[src/rtl/inst_fetch.sv]
// Fetch stage: reads one instruction per PC over req/rdy, hands it to decode, then advances/redirects the PC.
// Define IFETCH_STALL_CNT_EN to add the saturating stall_cycles counter output.
module inst_fetch #(
  parameter logic [3:0]  JUMP_OPCODE    = 4'hC,
  parameter logic [3:0]  HALT_OPCODE    = 4'hF,
  parameter int unsigned TIMEOUT_CYCLES = 64
) (
  input  logic        Clk2,
  input  logic        reset,
  input  logic [15:0] PC,
  output logic [15:0] imem_addr,
  output logic        imem_req,
  input  logic        imem_rdy,
  input  logic [15:0] imem_data,
  output logic [15:0] instr,
  output logic        instr_valid,
  input  logic        decode_ready,
  output logic        updatePC,
  output logic        jump,
  output logic [11:0] offset,
  output logic        halted,
  output logic        fetch_err
`ifdef IFETCH_STALL_CNT_EN
  ,
  output logic [15:0] stall_cycles
`endif
);

  typedef enum logic [2:0] {IDLE, REQ, HOLD, ADV, HALT} state_t;

  localparam logic [7:0] TIMEOUT_LAST = 8'(TIMEOUT_CYCLES - 1);

  state_t      state;
  logic [7:0]  timeout_cnt;
  logic        first_req;
  logic [15:0] addr_hold;
  logic [3:0]  opcode;

  assign opcode = instr[15:12];

  // The PC unit updates on the same edge that enters REQ, so the first REQ
  // cycle passes the fresh PC through and latches it for the remaining cycles.
  assign imem_addr = first_req ? PC : addr_hold;

  always_ff @(posedge Clk2) begin
    if (reset) begin
      state       <= IDLE;
      imem_req    <= 1'b0;
      instr       <= 16'h0000;
      instr_valid <= 1'b0;
      updatePC    <= 1'b0;
      jump        <= 1'b0;
      offset      <= 12'h000;
      halted      <= 1'b0;
      fetch_err   <= 1'b0;
      timeout_cnt <= 8'd0;
      first_req   <= 1'b0;
      addr_hold   <= 16'h0000;
    end else begin
      updatePC  <= 1'b0;
      jump      <= 1'b0;
      offset    <= 12'h000;
      first_req <= 1'b0;
      case (state)
        IDLE: begin
          state     <= REQ;
          imem_req  <= 1'b1;
          first_req <= 1'b1;
        end
        REQ: begin
          if (first_req) addr_hold <= PC;
          if (imem_rdy && imem_req) begin
            instr       <= imem_data;
            timeout_cnt <= 8'd0;
            imem_req    <= 1'b0;
            instr_valid <= 1'b1;
            state       <= HOLD;
          end else if (timeout_cnt == TIMEOUT_LAST) begin
            imem_req  <= 1'b0;
            fetch_err <= 1'b1;
            halted    <= 1'b1;
            state     <= HALT;
          end else begin
            timeout_cnt <= timeout_cnt + 8'd1;
          end
        end
        HOLD: begin
          if (decode_ready) begin
            instr_valid <= 1'b0;
            if (opcode == HALT_OPCODE) begin
              halted <= 1'b1;
              state  <= HALT;
            end else begin
              updatePC <= 1'b1;
              jump     <= (opcode == JUMP_OPCODE);
              offset   <= (opcode == JUMP_OPCODE) ? instr[11:0] : 12'h000;
              state    <= ADV;
            end
          end
        end
        ADV: begin
          state     <= REQ;
          imem_req  <= 1'b1;
          first_req <= 1'b1;
        end
        HALT:    state <= HALT;
        default: state <= IDLE;
      endcase
    end
  end

`ifdef IFETCH_STALL_CNT_EN
  // Memory wait cycles plus decode back-pressure cycles, saturating.
  always_ff @(posedge Clk2) begin
    if (reset) begin
      stall_cycles <= 16'h0000;
    end else if ((((state == REQ) && !imem_rdy) || ((state == HOLD) && !decode_ready))
                 && (stall_cycles != 16'hFFFF)) begin
      stall_cycles <= stall_cycles + 16'd1;
    end
  end
`endif

endmodule

[config.mk]
export PLATFORM = asap7
export DESIGN_NAME = inst_fetch
export DESIGN_NICKNAME = d
export VERILOG_FILES = /design/src/rtl/inst_fetch.sv
export SDC_FILE = /design/constraint.sdc
export NUM_CORES = 1
export LEC_CHECK = 0
export ABC_AREA = 1
export BUFFER_PORTS_ARGS = -buffer_cell BUFx2_ASAP7_75t_R
export CAP_MARGIN = 20
export CORE_MARGIN = 1
export CORE_UTILIZATION = 50
export CORNER = BC
export CTS_CLUSTER_SIZE = 24
export DETAILED_ROUTE_END_ITERATION = 7
export PLACE_DENSITY = 0.77
export SLEW_MARGIN = 10
export SYNTH_ARGS = -nofsm -noshare
export SYNTH_HDL_FRONTEND = slang
export SYNTH_SLANG_ARGS = --single-unit
[constraint.sdc]
# times in ps, capacitances in fF
create_clock -name Clk2 -period 280 [get_ports Clk2]
set_input_delay 70 -clock Clk2 [delete_from_list [all_inputs] [get_ports Clk2]]
set_output_delay 70 -clock Clk2 [all_outputs]
set_load 5 [all_outputs]
* Yosys cells after proc, flatten, opt, wreduce, memory -nomap -nowiden
Index checks and enable logic that the tools add are counted.
Operators by class: bitwise operators 4, $mul 0, reduce and logical (&&, ||, !) cells 15, divide/modulo/power cells 0, $lt $le $gt $ge 0, add/sub/neg operators 1, eq/ne operators 14, mux-type cells 21, shifts and indexed selects 0
Operators with widths (number):
- $mux 16 | 1
- $mux 8 | 2
- $mux 3 | 4
- $ne 2x2->1 const B | 6
- $pmux 3 s4 | 1
- $mux 1 | 10
- $add 8x1->8 const B | 1
- $eq 4x4->1 const B | 2
- $eq 8x6->1 const B | 1
- $reduce_and 2->1 | 4
- $eq 3x2->1 const B | 2
- $pmux 1 s2 | 3
- $reduce_and 3->1 | 2
- $reduce_and 5->1 | 1
- $reduce_or 5->1 | 1
- $not 1->1 | 4
- $reduce_bool 2->1 | 2
- $reduce_or 4->1 | 1
- $eq 3x1->1 const B | 1
- $eq 3x3->1 const B | 1
- $logic_not 3->1 | 1
- $ne 3x3->1 const B | 1
- $reduce_or 3->1 | 1
- $reduce_or 2->1 | 1
- $logic_and 1x1->1 | 1
Word-level totals: latch bits 0, bits of input ports 36, bits in read-only memories 0, logic and storage cells 67, RAM bits 0, register bits after elaboration 62, memories 0

* Longest topological paths before layout
Gate-level depths: netlist of the first run.
depth after elaboration 4, mapped depth 8

* Worst setup path after synthesis of the first run
OpenSTA, ideal clock, no wires.
path kind reg-to-output, from register first_req, to output imem_addr[0], setup slack 82.2 ps, arrival time 127.8 ps, buffers on the path 2, data required time 210.0 ps, cell stages (with the launch flop) 6, cells stage by stage DFFHQNx1 BUFx2 BUFx2 NOR2x1 AO21x1 INVx1
Between the ends: word-level cells in the longest chain between the ends 1
RTL lines:
- start, declared | line 35 | logic first_req;
- start signal, assigned | line 57 | first_req <= 1'b0;
- start signal, assigned | line 63 | first_req <= 1'b0;
- start signal, assigned | line 68 | first_req <= 1'b1;
- $mux 16
- end, declared | line 11 | output logic [15:0] imem_addr,
No other way between the ends.

* Worst setup path after layout of the first run
from register first_req, to output imem_addr[15]
Same word-level chain as after synthesis.

==> qor.txt, run 1 <==
result of the run -> finished clean
ANT nets after route -> 0
leading cell types by total area after synthesis -> DFFHQNx1_ASAP7_75t_R (42%), AOI21x1_ASAP7_75t_R (8.7%), OA21x2_ASAP7_75t_R (8.1%)
number of buffers inserted for hold repair after clock tree synthesis -> 0
area growth from synthesis to final layout -> 21.5%
delay contributed by the slowest stage of the critical path -> 39 ps
share of async-settable or async-resettable flops after synthesis -> 0
Syn Std Cell Area -> 42.9 µm²
Routed Wire Length -> 760 µm
height of the die -> 11.3 µm
CTS Root Cell -> BUFx2_ASAP7_75t_R
post-route clock period utilization -> 0.962
via count of the first global-routing pass -> 3,011
number of instances resized during post-cts repair -> 0
sequential cell area fraction in the yosys report -> 0.421
All-Layer GR Usage -> 0.0776
area fraction in compound gates after synthesis -> 0.259
RSZ-0062 raised after global routing -> no
Setup TNS -> 0 ps
clock tree sinks -> 62
post-CTS setup-driven buffer insertion count -> 0
most common library cells after synthesis -> INVx1_ASAP7_75t_R (71), DFFHQNx1_ASAP7_75t_R (62), AO21x1_ASAP7_75t_R (38)
total die area -> 127 µm²
Core Area -> 84.8 µm²
wire length of the first global-routing pass -> 1240 µm
per-cell routed wire length -> 1.50 µm
via count -> 2,985
largest net degree at the start of global routing -> 33
share of synthesized cell area in full adder, half adder and majority cells -> 0
FF-to-FF setup slack -> 89 ps
setup clock skew after layout -> 3.90 ps
family of cells with the greatest summed delay on the critical path -> buffers and inverters
final weighted congestion in routability-driven placement -> 0.516
mean number of vias per cell -> 5.90
count of inserted antenna diode cells -> 0
cell with the most instances after synthesis -> INVx1_ASAP7_75t_R
number of DRC violations after detailed routing -> 0
proportion of netlist area held by the largest area contributor -> 0.421
share of post-route cells with drive strength above 1 -> 0.384
power per cell area -> 24,700 nW/µm²
Final Max Slew Viols -> 0
total clock buffers created by CTS -> 9
post-route core utilization -> 0.616
total of flip-flops plus latches after synthesis -> 62
max capacitance violation total -> 0
Clock Path Buffers -> 2
number of buffers inserted by port buffering -> 85
main combinational cell family by area after synthesis -> compound AO/OA/AOI/OAI gates
syn nets -> 385
violation count after the first detailed-route iteration -> 18
required time at the worst-slack endpoint -> 210 ps
clock-pin slew on the worst setup and hold paths -> 25 ps
path type of the worst min-delay path -> primary input to flip-flop
worst IR drop on VDD -> 7.29 mV
count of final setup violators -> 0
DR pass1 iterations -> 3
post-layout instance count excluding filler cells -> 506
cells along the critical path -> BUFx3, NOR2x1, AO21x1, INVx1, BUFx2
Initial Util -> 0.507
simple-gate share of the synthesized area -> 0.209
share of the synthesized netlist area taken by xor and xnor gates -> 0
slowest CP cell -> DFFHQNx1_ASAP7_75t_R
GRT Residual Overflow -> 0
DP HPWL -> 575 µm
count of unique library cells instantiated by Yosys -> 20
transition time at the pin with the least slew margin -> 114 ps
Post-Syn Instances -> 349
Critical Path Fanout Max -> 32
Yosys warning total -> 1
Critical Path Sink Type -> output pin
time the final worst path needs with I/O delays and setup -> 269 ps
number of hold violations in the final report -> 0
H-tree levels -> 3
startpoint-to-endpoint class of the critical path -> flip-flop to output pin
number of cells after detailed placement -> 490
max frequency -> 3710 MHz
clock tree from TritonCTS -> done
Mapped Avg Cell Area -> 0.123 µm²
Slew Limit Headroom -> 0.644
clock latency at the later pin of the worst-skew pair -> 47 ps
leakage power figure -> 30.6 nW
Nets -> 469
die extent in x -> 11.3 µm
number of placed I/O pins -> 86
WP data arrival -> 199 ps
ys flop type -> DFFHQNx1_ASAP7_75t_R
number of buffer and inverter instances along the worst setup path -> 3
cell type with the largest total area after synthesis -> DFFHQNx1_ASAP7_75t_R
Critical Path Source Type -> flip-flop
row cnt -> 34
layout by cell type (no fill, tap or decap):
master / netlist / final
AND2x2_ASAP7_75t_R: 16 / 16
AND2x4_ASAP7_75t_R: 1 / 1
AND3x1_ASAP7_75t_R: 3 / 3
AO21x1_ASAP7_75t_R: 38 / 38
AOI21x1_ASAP7_75t_R: 32 / 32
BUFx12_ASAP7_75t_R: 0 / 1
BUFx2_ASAP7_75t_R: 11 / 94
BUFx24_ASAP7_75t_R: 0 / 2
BUFx3_ASAP7_75t_R: 3 / 5
DFFHQNx1_ASAP7_75t_R: 62 / 62
INVx1_ASAP7_75t_R: 71 / 71
INVx2_ASAP7_75t_R: 3 / 3
INVx3_ASAP7_75t_R: 0 / 2
INVx5_ASAP7_75t_R: 0 / 1
INVx6_ASAP7_75t_R: 0 / 1
NAND2x1_ASAP7_75t_R: 18 / 18
NAND2x2_ASAP7_75t_R: 2 / 2
NAND3x1_ASAP7_75t_R: 9 / 9
NAND3x2_ASAP7_75t_R: 1 / 1
NOR2x1_ASAP7_75t_R: 30 / 30
NOR2x2_ASAP7_75t_R: 5 / 5
OA21x2_ASAP7_75t_R: 34 / 34
OAI21x1_ASAP7_75t_R: 5 / 5
OR4x1_ASAP7_75t_R: 2 / 2
power by group:
| part | leakage [nW] | internal, mW | switching (mW) |
|---|---|---|---|
| clock | 1.81 | 0.172 | 0.140 |
| sequential | 10.1 | 0.426 | 0.0417 |
| combinational | 18.6 | 0.187 | 0.324 |
sequential cells by signal, indices dropped and copies added (netlist names):
| name | cells |
|---|---|
| offset | 12 |
| updatePC | 1 |
| first_req | 1 |
| halted | 1 |
| jump | 1 |
| state | 3 |
| instr | 16 |
| instr_valid | 1 |
| fetch_err | 1 |
| addr_hold | 16 |
| imem_req | 1 |
| timeout_cnt | 8 |
routing by layer:
metal / GRT usage / routed length (µm)
M6: 0 / 0
M3: 0.149 / 350
M2: 0.155 / 290
M5: 0.0452 / 52
M7: 0 / 0
M4: 0.0342 / 67
logic make-up after synthesis:
kind of cell | Yosys count
compound gates | 109
buf+inv | 91
simple gates | 87
flops | 62
area by class of cell:
class | instances | area (µm²)
repair buffers | 90 | 6.63
fillers | 482 | 32.6
flip-flops and latches | 62 | 18.1
multi-input cells | 196 | 20.1
well taps | 68 | 1.98
clock inverters | 4 | 0.365
clock buffers | 12 | 1.76
inverters | 74 | 3.28
metrics by stage:
stage | hold slack, ps | power [mW] | area (µm²) | setup WS [ps]
after CTS | 33.4 | 1.30 | 52.2 | 14.7
final | 34.5 | 1.29 | 52.2 | 10.7
after floorplan | 35.1 | 0.899 | 42.9 | 82.2
after global routing | 31.6 | 1.33 | 52.2 | 3.63
after global placement | 35.7 | 0.989 | 50.1 | 52.9
after detailed placement | 36.2 | 0.994 | 50.1 | 50.5
path summary, 6_finish.rpt:
kind,startpoint,end,depth (start not counted)
worst min-delay path,reset,imem_req,2
worst min register to register,addr_hold[14],addr_hold[14],1
worst max-delay path,first_req,imem_addr[15],5
worst max register to register,state[1],instr[14],5
(Power assumes the default switching activity.)
==> run 2: changes to the inputs <==
ABC_AREA = not set   (was 1)
SLEW_MARGIN = not set   (was 10)
==> run 2 against run 1 <==
Against the previous run: core utilization is 1.5 points higher; highest routed layer unchanged; register-to-register slack worse by 30 ps; worst hold slack better by 0.60 ps.
==> qor.txt, run 2 <==
final worst hold slack -> 35.1 ps (+0.602 ps)
leakage power figure -> 31.6 nW (+3.4%)
count of inserted antenna diode cells -> 0 (unchanged)
Nets -> 437 (-6.8%)
max capacitance violation total -> 0 (unchanged)
WP data arrival -> 201 ps (+2 ps)
Clock Path Buffers -> 2 (unchanged)
DR pass1 iterations -> 2 (-1)
number of buffers inserted for hold repair after clock tree synthesis -> 0 (unchanged)
Reg-to-Reg Start -> state[1]
GRT Residual Overflow -> 0 (unchanged)
clock tree sinks -> 62 (unchanged)
post-route clock period utilization -> 0.969 (+0.00670)
wire length of the first global-routing pass -> 1280 µm (+3.1%)
number of hold violations in the final report -> 0 (unchanged)
hold path startpoint -> instr[1]
via count -> 3,038 (+1.8%)
share of post-route cells with drive strength above 1 -> 0.458 (+0.0746)
Final Max Slew Viols -> 0 (unchanged)
largest net degree at the start of global routing -> 35 (+6.1%)
Critical Path Source Type -> flip-flop
syn nets -> 359 (-6.8%)
proportion of netlist area held by the largest area contributor -> 0.427 (+0.00594)
FF-to-FF setup slack -> 59 ps (-30 ps)
endpoint of the worst-slack reg-to-reg timing path -> addr_hold[10]
crit path launch -> first_req
register share of total power -> 0.375 (+0.012)
time the final worst path needs with I/O delays and setup -> 271 ps (+1.88 ps)
All-Layer GR Usage -> 0.0788 (+0.00117)
count of final setup violators -> 0 (unchanged)
clock tree from TritonCTS -> done
Syn Std Cell Area -> 42.3 µm² (-1.4%)
Mapped Avg Cell Area -> 0.131 µm² (+6.5%)
number of buffers inserted by port buffering -> 85 (unchanged)
power per cell area -> 26,100 nW/µm² (+5.7%)
clock-pin slew on the worst setup and hold paths -> 26 ps (about the same)
cell type with the largest total area after synthesis -> DFFHQNx1_ASAP7_75t_R
Slew Limit Headroom -> 0.713 (+0.0683)
via count of the first global-routing pass -> 2,968 (-1.4%)
Initial Util -> 0.521 (+0.0142)
commonest non-fill, non-tap cells in the layout -> BUFx2_ASAP7_75t_R (94), DFFHQNx1_ASAP7_75t_R (62), INVx1_ASAP7_75t_R (49), OA211x2_ASAP7_75t_R (36), NAND2x1_ASAP7_75t_R (35)
Critical Path Sink Type -> output pin
share of async-settable or async-resettable flops after synthesis -> 0 (unchanged)
ANT nets after route -> 0 (unchanged)
number of instances resized during post-cts repair -> 0 (unchanged)
sequential cell area fraction in the yosys report -> 0.427 (+0.00594)
Critical Path Fanout Max -> 32 (unchanged)
startpoint-to-endpoint class of the critical path -> flip-flop to output pin
DP HPWL -> 579 µm (+0.70%)
most common library cells after synthesis -> DFFHQNx1_ASAP7_75t_R (62), INVx1_ASAP7_75t_R (49), OA211x2_ASAP7_75t_R (36)
area growth from synthesis to final layout -> 21.1%
total of flip-flops plus latches after synthesis -> 62 (unchanged)
max frequency -> 3690 MHz (-0.69%)
internal power -> 847 µW (+7.9%)
capturing element of the worst setup path -> imem_addr[4]
number of placed I/O pins -> 86 (unchanged)
violation count after the first detailed-route iteration -> 99 (+81)
count of unique library cells instantiated by Yosys -> 35 (+75%)
# fillers -> 460 (-4.6%)
H-tree levels -> 3 (unchanged)
Core Area -> 81.3 µm² (-4.1%)
final weighted congestion in routability-driven placement -> 0.517 (+0.17%)
ys flop type -> DFFHQNx1_ASAP7_75t_R
required time at the worst-slack endpoint -> 210 ps (about the same)
RSZ-0062 raised after global routing -> no
number of cells after detailed placement -> 456 (-6.9%)
Post-Syn Instances -> 323 (-7.4%)
registers with the highest flip-flop counts -> addr_hold (16), instr (16), offset (12)
number of DRC violations after detailed routing -> 0 (unchanged)
result of the run -> finished clean
Yosys warning total -> 1 (unchanged)
mean number of vias per cell -> 6.44 (+9.1%)
setup clock skew after layout -> 3.74 ps (-0.162 ps)
combinational group share of total power -> 0.370 (-0.026)
total die area -> 125 µm² (-1.1%)
height of the die -> 11.2 µm (-0.57%)
fraction of power spent switching nets -> 0.368 (-0.0233)
leading cell types by total area after synthesis -> DFFHQNx1_ASAP7_75t_R (43%), OA211x2_ASAP7_75t_R (9.9%), NAND2x1_ASAP7_75t_R (7.2%)
total clock buffers created by CTS -> 9 (unchanged)
die extent in x -> 11.2 µm (-0.57%)
worst IR drop on VDD -> 6.60 mV (-9.5%)
transition time at the pin with the least slew margin -> 92.0 ps (-21.8 ps)
depth of the worst register-to-register path -> 5 (unchanged)
Setup TNS -> 0 ps (unchanged)
cell with the most instances after synthesis -> DFFHQNx1_ASAP7_75t_R
per-cell routed wire length -> 1.64 µm (+9.3%)
path type of the worst min-delay path -> flip-flop to flip-flop
Sw Pwr -> 494 µW (-2.3%)
post-layout instance count excluding filler cells -> 472 (-6.7%)
post-CTS setup-driven buffer insertion count -> 0 (unchanged)
commonest non-fill, non-tap cell in the layout -> BUFx2_ASAP7_75t_R
clock latency at the later pin of the worst-skew pair -> 46 ps (about the same)
CTS Root Cell -> BUFx2_ASAP7_75t_R
Routed Wire Length -> 775 µm (+2.0%)
share of power burned in the clock network -> 0.255 (+0.013)
row cnt -> 33 (-2.9%)
-- run 2: changes by cell type in the layout (fill, tap and decap cells not counted), sizes merged, moves of 22 or more --
| cell | before | now |
|---|---|---|
| AOI21 | 32 | 1 |
| INV | 78 | 56 |
| AO21 | 38 | 5 |
| OA211 | 0 | 36 |
| OA21 | 34 | 6 |
-- run 2: cells by family after synthesis --
| logic type | after synthesis | synth area share |
|---|---|---|
| and+or+nand+nor | 106 | 0.240 |
| AOI/OAI and AO/OA | 78 | 0.226 |
| buffers and inverters | 76 | 0.103 |
| DFF | 62 | 0.427 |
| xor gates and xnor gates | 1 | 0.00379 |
-- run 2: cell type report --
cell class | instances | area, µm² | area share
multi-input combinational | 185 | 19.9 | 0.388
sequential | 62 | 18.1 | 0.352
timing repair buffer | 90 | 6.63 | 0.129
inverter | 53 | 2.39 | 0.0466
clock buffer | 13 | 2.08 | 0.0406
tap | 66 | 1.92 | 0.0375
clock inverter | 3 | 0.292 | 0.00569
-- run 2: through the flow --
step	setup WS, ps	area [µm²]	power [mW]	util
floorplan	96.3	42.3	0.933	-
global placement	39.8	48.9	1.01	0.602
detailed placement	36.9	48.9	1.01	0.602
CTS	11.5	51.3	1.35	0.631
global route	0.563	51.3	1.38	0.631
finish	8.78	51.3	1.34	0.631
-- run 2: power groups by stage --
| stage | combinational [mW] | clock [mW] | sequential (mW) |
|---|---|---|---|
| final | 0.496 | 0.342 | 0.502 |
| after CTS | 0.499 | 0.345 | 0.502 |
| after global routing | 0.519 | 0.354 | 0.506 |
| after detailed placement | 0.497 | 0 | 0.516 |
| after global placement | 0.494 | 0 | 0.516 |
| after floorplan | 0.431 | 0 | 0.503 |
-- run 2: how the worst min path moves through the flow --
| stage | end | slack, ps | depth (start not counted) |
|---|---|---|---|
| 3_3_place_gp | offset[1] | 37 | 1 |
| 2_1_floorplan | offset[0] | 36 | 1 |
| 6_report | offset[1] | 35 | 1 |
| 5_1_grt | offset[1] | 37 | 1 |
| 3_5_place_dp | offset[0] | 37 | 1 |
| 4_1_cts | offset[1] | 35 | 1 |
-- run 2: critical path: stages (launching register included) --
cell and delay (ps):
DFFHQNx1_ASAP7_75t_R 39, INVx1_ASAP7_75t_R 6, BUFx3_ASAP7_75t_R 37, NAND2x1_ASAP7_75t_R 26
OAI21x1_ASAP7_75t_R 13, BUFx2_ASAP7_75t_R 24
-- run 2: metal layers --
metal,global-route usage,up-vias,wire length [µm]
M7,0,-,0
M6,0,0,0
M5,0.0351,0,50
M4,0.0338,71,78
M3,0.161,167,378
M2,0.156,1562,269
M1,-,1238,-
==> run 3: changes to the inputs <==
==> constraint.sdc (replaced) <==
# times in ps, capacitances in fF
create_clock -name Clk2 -period 280 [get_ports Clk2]
set_input_delay 70 -clock Clk2 [delete_from_list [all_inputs] [get_ports Clk2]]
set_output_delay 70 -clock Clk2 [all_outputs]
set_load 1 [all_outputs]
==> run 3 against run 2 <==
Against the previous run: fmax is 1.6% higher; cell area decreased by 1.2%; sequential power is essentially flat; die area unchanged; power shrank 13%; via count rose by 1.5%; worst hold slack improved by 2.2 ps; wire length up 3.2%; critical path depth stayed put; flip-flop and latch count unchanged; global-route usage increased by 0.16 points; critical path type unchanged; largest cell class unchanged; highest routed layer unchanged.
==> qor.txt, run 3 (synthesis gave the netlist of run 2 again) <==
die extent in x -> 11.2 µm (unchanged)
Core Area -> 81.3 µm² (unchanged)
height of the die -> 11.2 µm (unchanged)
DR pass1 iterations -> 4 (+2)
per-cell routed wire length -> 1.69 µm (+3.0%)
clock latency at the later pin of the worst-skew pair -> 47 ps (about the same)
final weighted congestion in routability-driven placement -> 0.507 (-1.9%)
number of buffers inserted by port buffering -> 85 (unchanged)
worst IR drop on VDD -> 6.80 mV (+3.0%)
transition time at the pin with the least slew margin -> 95.3 ps (+3.27 ps)
number of DRC violations after detailed routing -> 0 (unchanged)
count of final setup violators -> 0 (unchanged)
result of the run -> finished clean
Critical Path Fanout Max -> 32 (unchanged)
mean number of vias per cell -> 6.52 (+1.3%)
registers with the highest flip-flop counts -> addr_hold (16), instr (16), offset (12)
via count of the first global-routing pass -> 3,000 (+1.1%)
path type of the worst min-delay path -> flip-flop to flip-flop
leakage power figure -> 30.9 nW (-2.2%)
max capacitance violation total -> 0 (unchanged)
ANT nets after route -> 0 (unchanged)
largest net degree at the start of global routing -> 33 (-5.7%)
slowest CP cell -> DFFHQNx1_ASAP7_75t_R
time the final worst path needs with I/O delays and setup -> 267 ps (-4.39 ps)
GRT Residual Overflow -> 0 (unchanged)
post-route clock period utilization -> 0.953 (-0.0157)
Critical Path Sink Type -> output pin
Critical Path Source Type -> flip-flop
All-Layer GR Usage -> 0.0804 (+0.00157)
number of placed I/O pins -> 86 (unchanged)
row cnt -> 33 (unchanged)
DP HPWL -> 594 µm (+2.5%)
Setup TNS -> 0 ps (unchanged)
wire length of the first global-routing pass -> 1300 µm (+1.3%)
cells along the critical path -> INVx1, BUFx3, NAND2x1, OAI21x1, BUFx2
clock tree from TritonCTS -> done
required time at the worst-slack endpoint -> 210 ps (about the same)
power per cell area -> 23,000 nW/µm² (-12%)
total die area -> 125 µm² (unchanged)
number of buffer and inverter instances along the worst setup path -> 3 (unchanged)
multi-input logic area -> 19.9 µm² (unchanged)
post-CTS setup-driven buffer insertion count -> 0 (unchanged)
Slew Limit Headroom -> 0.702 (-0.0102)
post-layout instance count excluding filler cells -> 473 (+0.21%)
post-route core utilization -> 0.623 (-0.00771)
Nets -> 438 (+0.23%)
Clock Path Buffers -> 2 (unchanged)
setup clock skew after layout -> 4.32 ps (+0.578 ps)
commonest non-fill, non-tap cells in the layout -> BUFx2_ASAP7_75t_R (94), DFFHQNx1_ASAP7_75t_R (62), INVx1_ASAP7_75t_R (49), OA211x2_ASAP7_75t_R (36), NAND2x1_ASAP7_75t_R (35)
max frequency -> 3750 MHz (+1.6%)
# fillers -> 457 (-0.65%)
startpoint-to-endpoint class of the critical path -> flip-flop to output pin
commonest non-fill, non-tap cell in the layout -> BUFx2_ASAP7_75t_R
Initial Util -> 0.521 (unchanged)
final worst hold slack -> 37.2 ps (+2.18 ps)
number of buffers inserted for hold repair after clock tree synthesis -> 0 (unchanged)
RSZ-0062 raised after global routing -> no
clock tree sinks -> 62 (unchanged)
violation count after the first detailed-route iteration -> 99 (unchanged)
number of hold violations in the final report -> 0 (unchanged)
share of post-route cells with drive strength above 1 -> 0.459 (+0.00133)
area taken by flip-flops and latches -> 18.1 µm² (unchanged)
count of inserted antenna diode cells -> 0 (unchanged)
CTS Root Cell -> BUFx2_ASAP7_75t_R
area growth from synthesis to final layout -> 19.7%
via count -> 3,083 (+1.5%)
Routed Wire Length -> 800 µm (+3.2%)
number of cells after detailed placement -> 457 (+0.22%)
Final Max Slew Viols -> 0 (unchanged)
delay contributed by the slowest stage of the critical path -> 39 ps (about the same)
WP data arrival -> 197 ps (-4 ps)
H-tree levels -> 3 (unchanged)
total clock buffers created by CTS -> 9 (unchanged)
clock-pin slew on the worst setup and hold paths -> 28 ps (+2 ps)
family of cells with the greatest summed delay on the critical path -> buffers and inverters
number of instances resized during post-cts repair -> 0 (unchanged)
run 3: changes by cell type in the layout (fill, tap and decap cells not counted):
cell                change
BUFx24_ASAP7_75t_R      -2
BUFx4f_ASAP7_75t_R      -1
BUFx6f_ASAP7_75t_R      +1
INVx3_ASAP7_75t_R       +3
run 3: path summary, 6_finish.rpt:
check                           startpoint       endpoint  slack [ps]  cells after the start
worst max-delay path             first_req   imem_addr[7]          13                      5
worst min-delay path              instr[2]      offset[2]          37                      1
worst max register to register    state[2]  addr_hold[10]          69                      5
worst min register to register    instr[2]      offset[2]          37                      1
run 3: power breakdown:
group / total, mW / switching [mW] / leakage (nW) / internal, mW
Clock: 0.245 / 0.141 / 1.22 / 0.104
Sequential: 0.503 / 0.0605 / 10.1 / 0.442
Combinational: 0.419 / 0.216 / 19.5 / 0.202
Total: 1.17 / 0.418 / 30.9 / 0.749
run 3: per-layer routing:
metal	track usage	routed length, µm
M6	0	0
M3	0.157	378
M4	0.0318	66
M5	0.0432	62
M2	0.162	294
M7	0	0
run 3: worst register-to-register path, delay by kind of cell (launching register included):
family,cells,stage delay (ps)
AND/OR/NAND/NOR,2,72
flip-flops,1,60
buffers and inverters,2,51
AO/OA/AOI/OAI,1,20
run 3: area by class of cell:
class / instances / area share
sequential: 62 / 0.357
tap: 66 / 0.0380
clock buffer: 10 / 0.0216
clock inverter: 6 / 0.0101
multi-input combinational: 185 / 0.393
timing repair buffer: 91 / 0.134
inverter: 53 / 0.0472
run 3: per-stage QoR:
step | setup slack (ps) | instance area (µm²) | power [mW]
finish | 13.2 | 50.7 | 1.17
global route | 5.79 | 50.7 | 1.20
CTS | 17.0 | 50.7 | 1.17
detailed placement | 57.3 | 49.1 | 0.935
global placement | 59.9 | 49.1 | 0.931
floorplan | 96.3 | 42.3 | 0.851
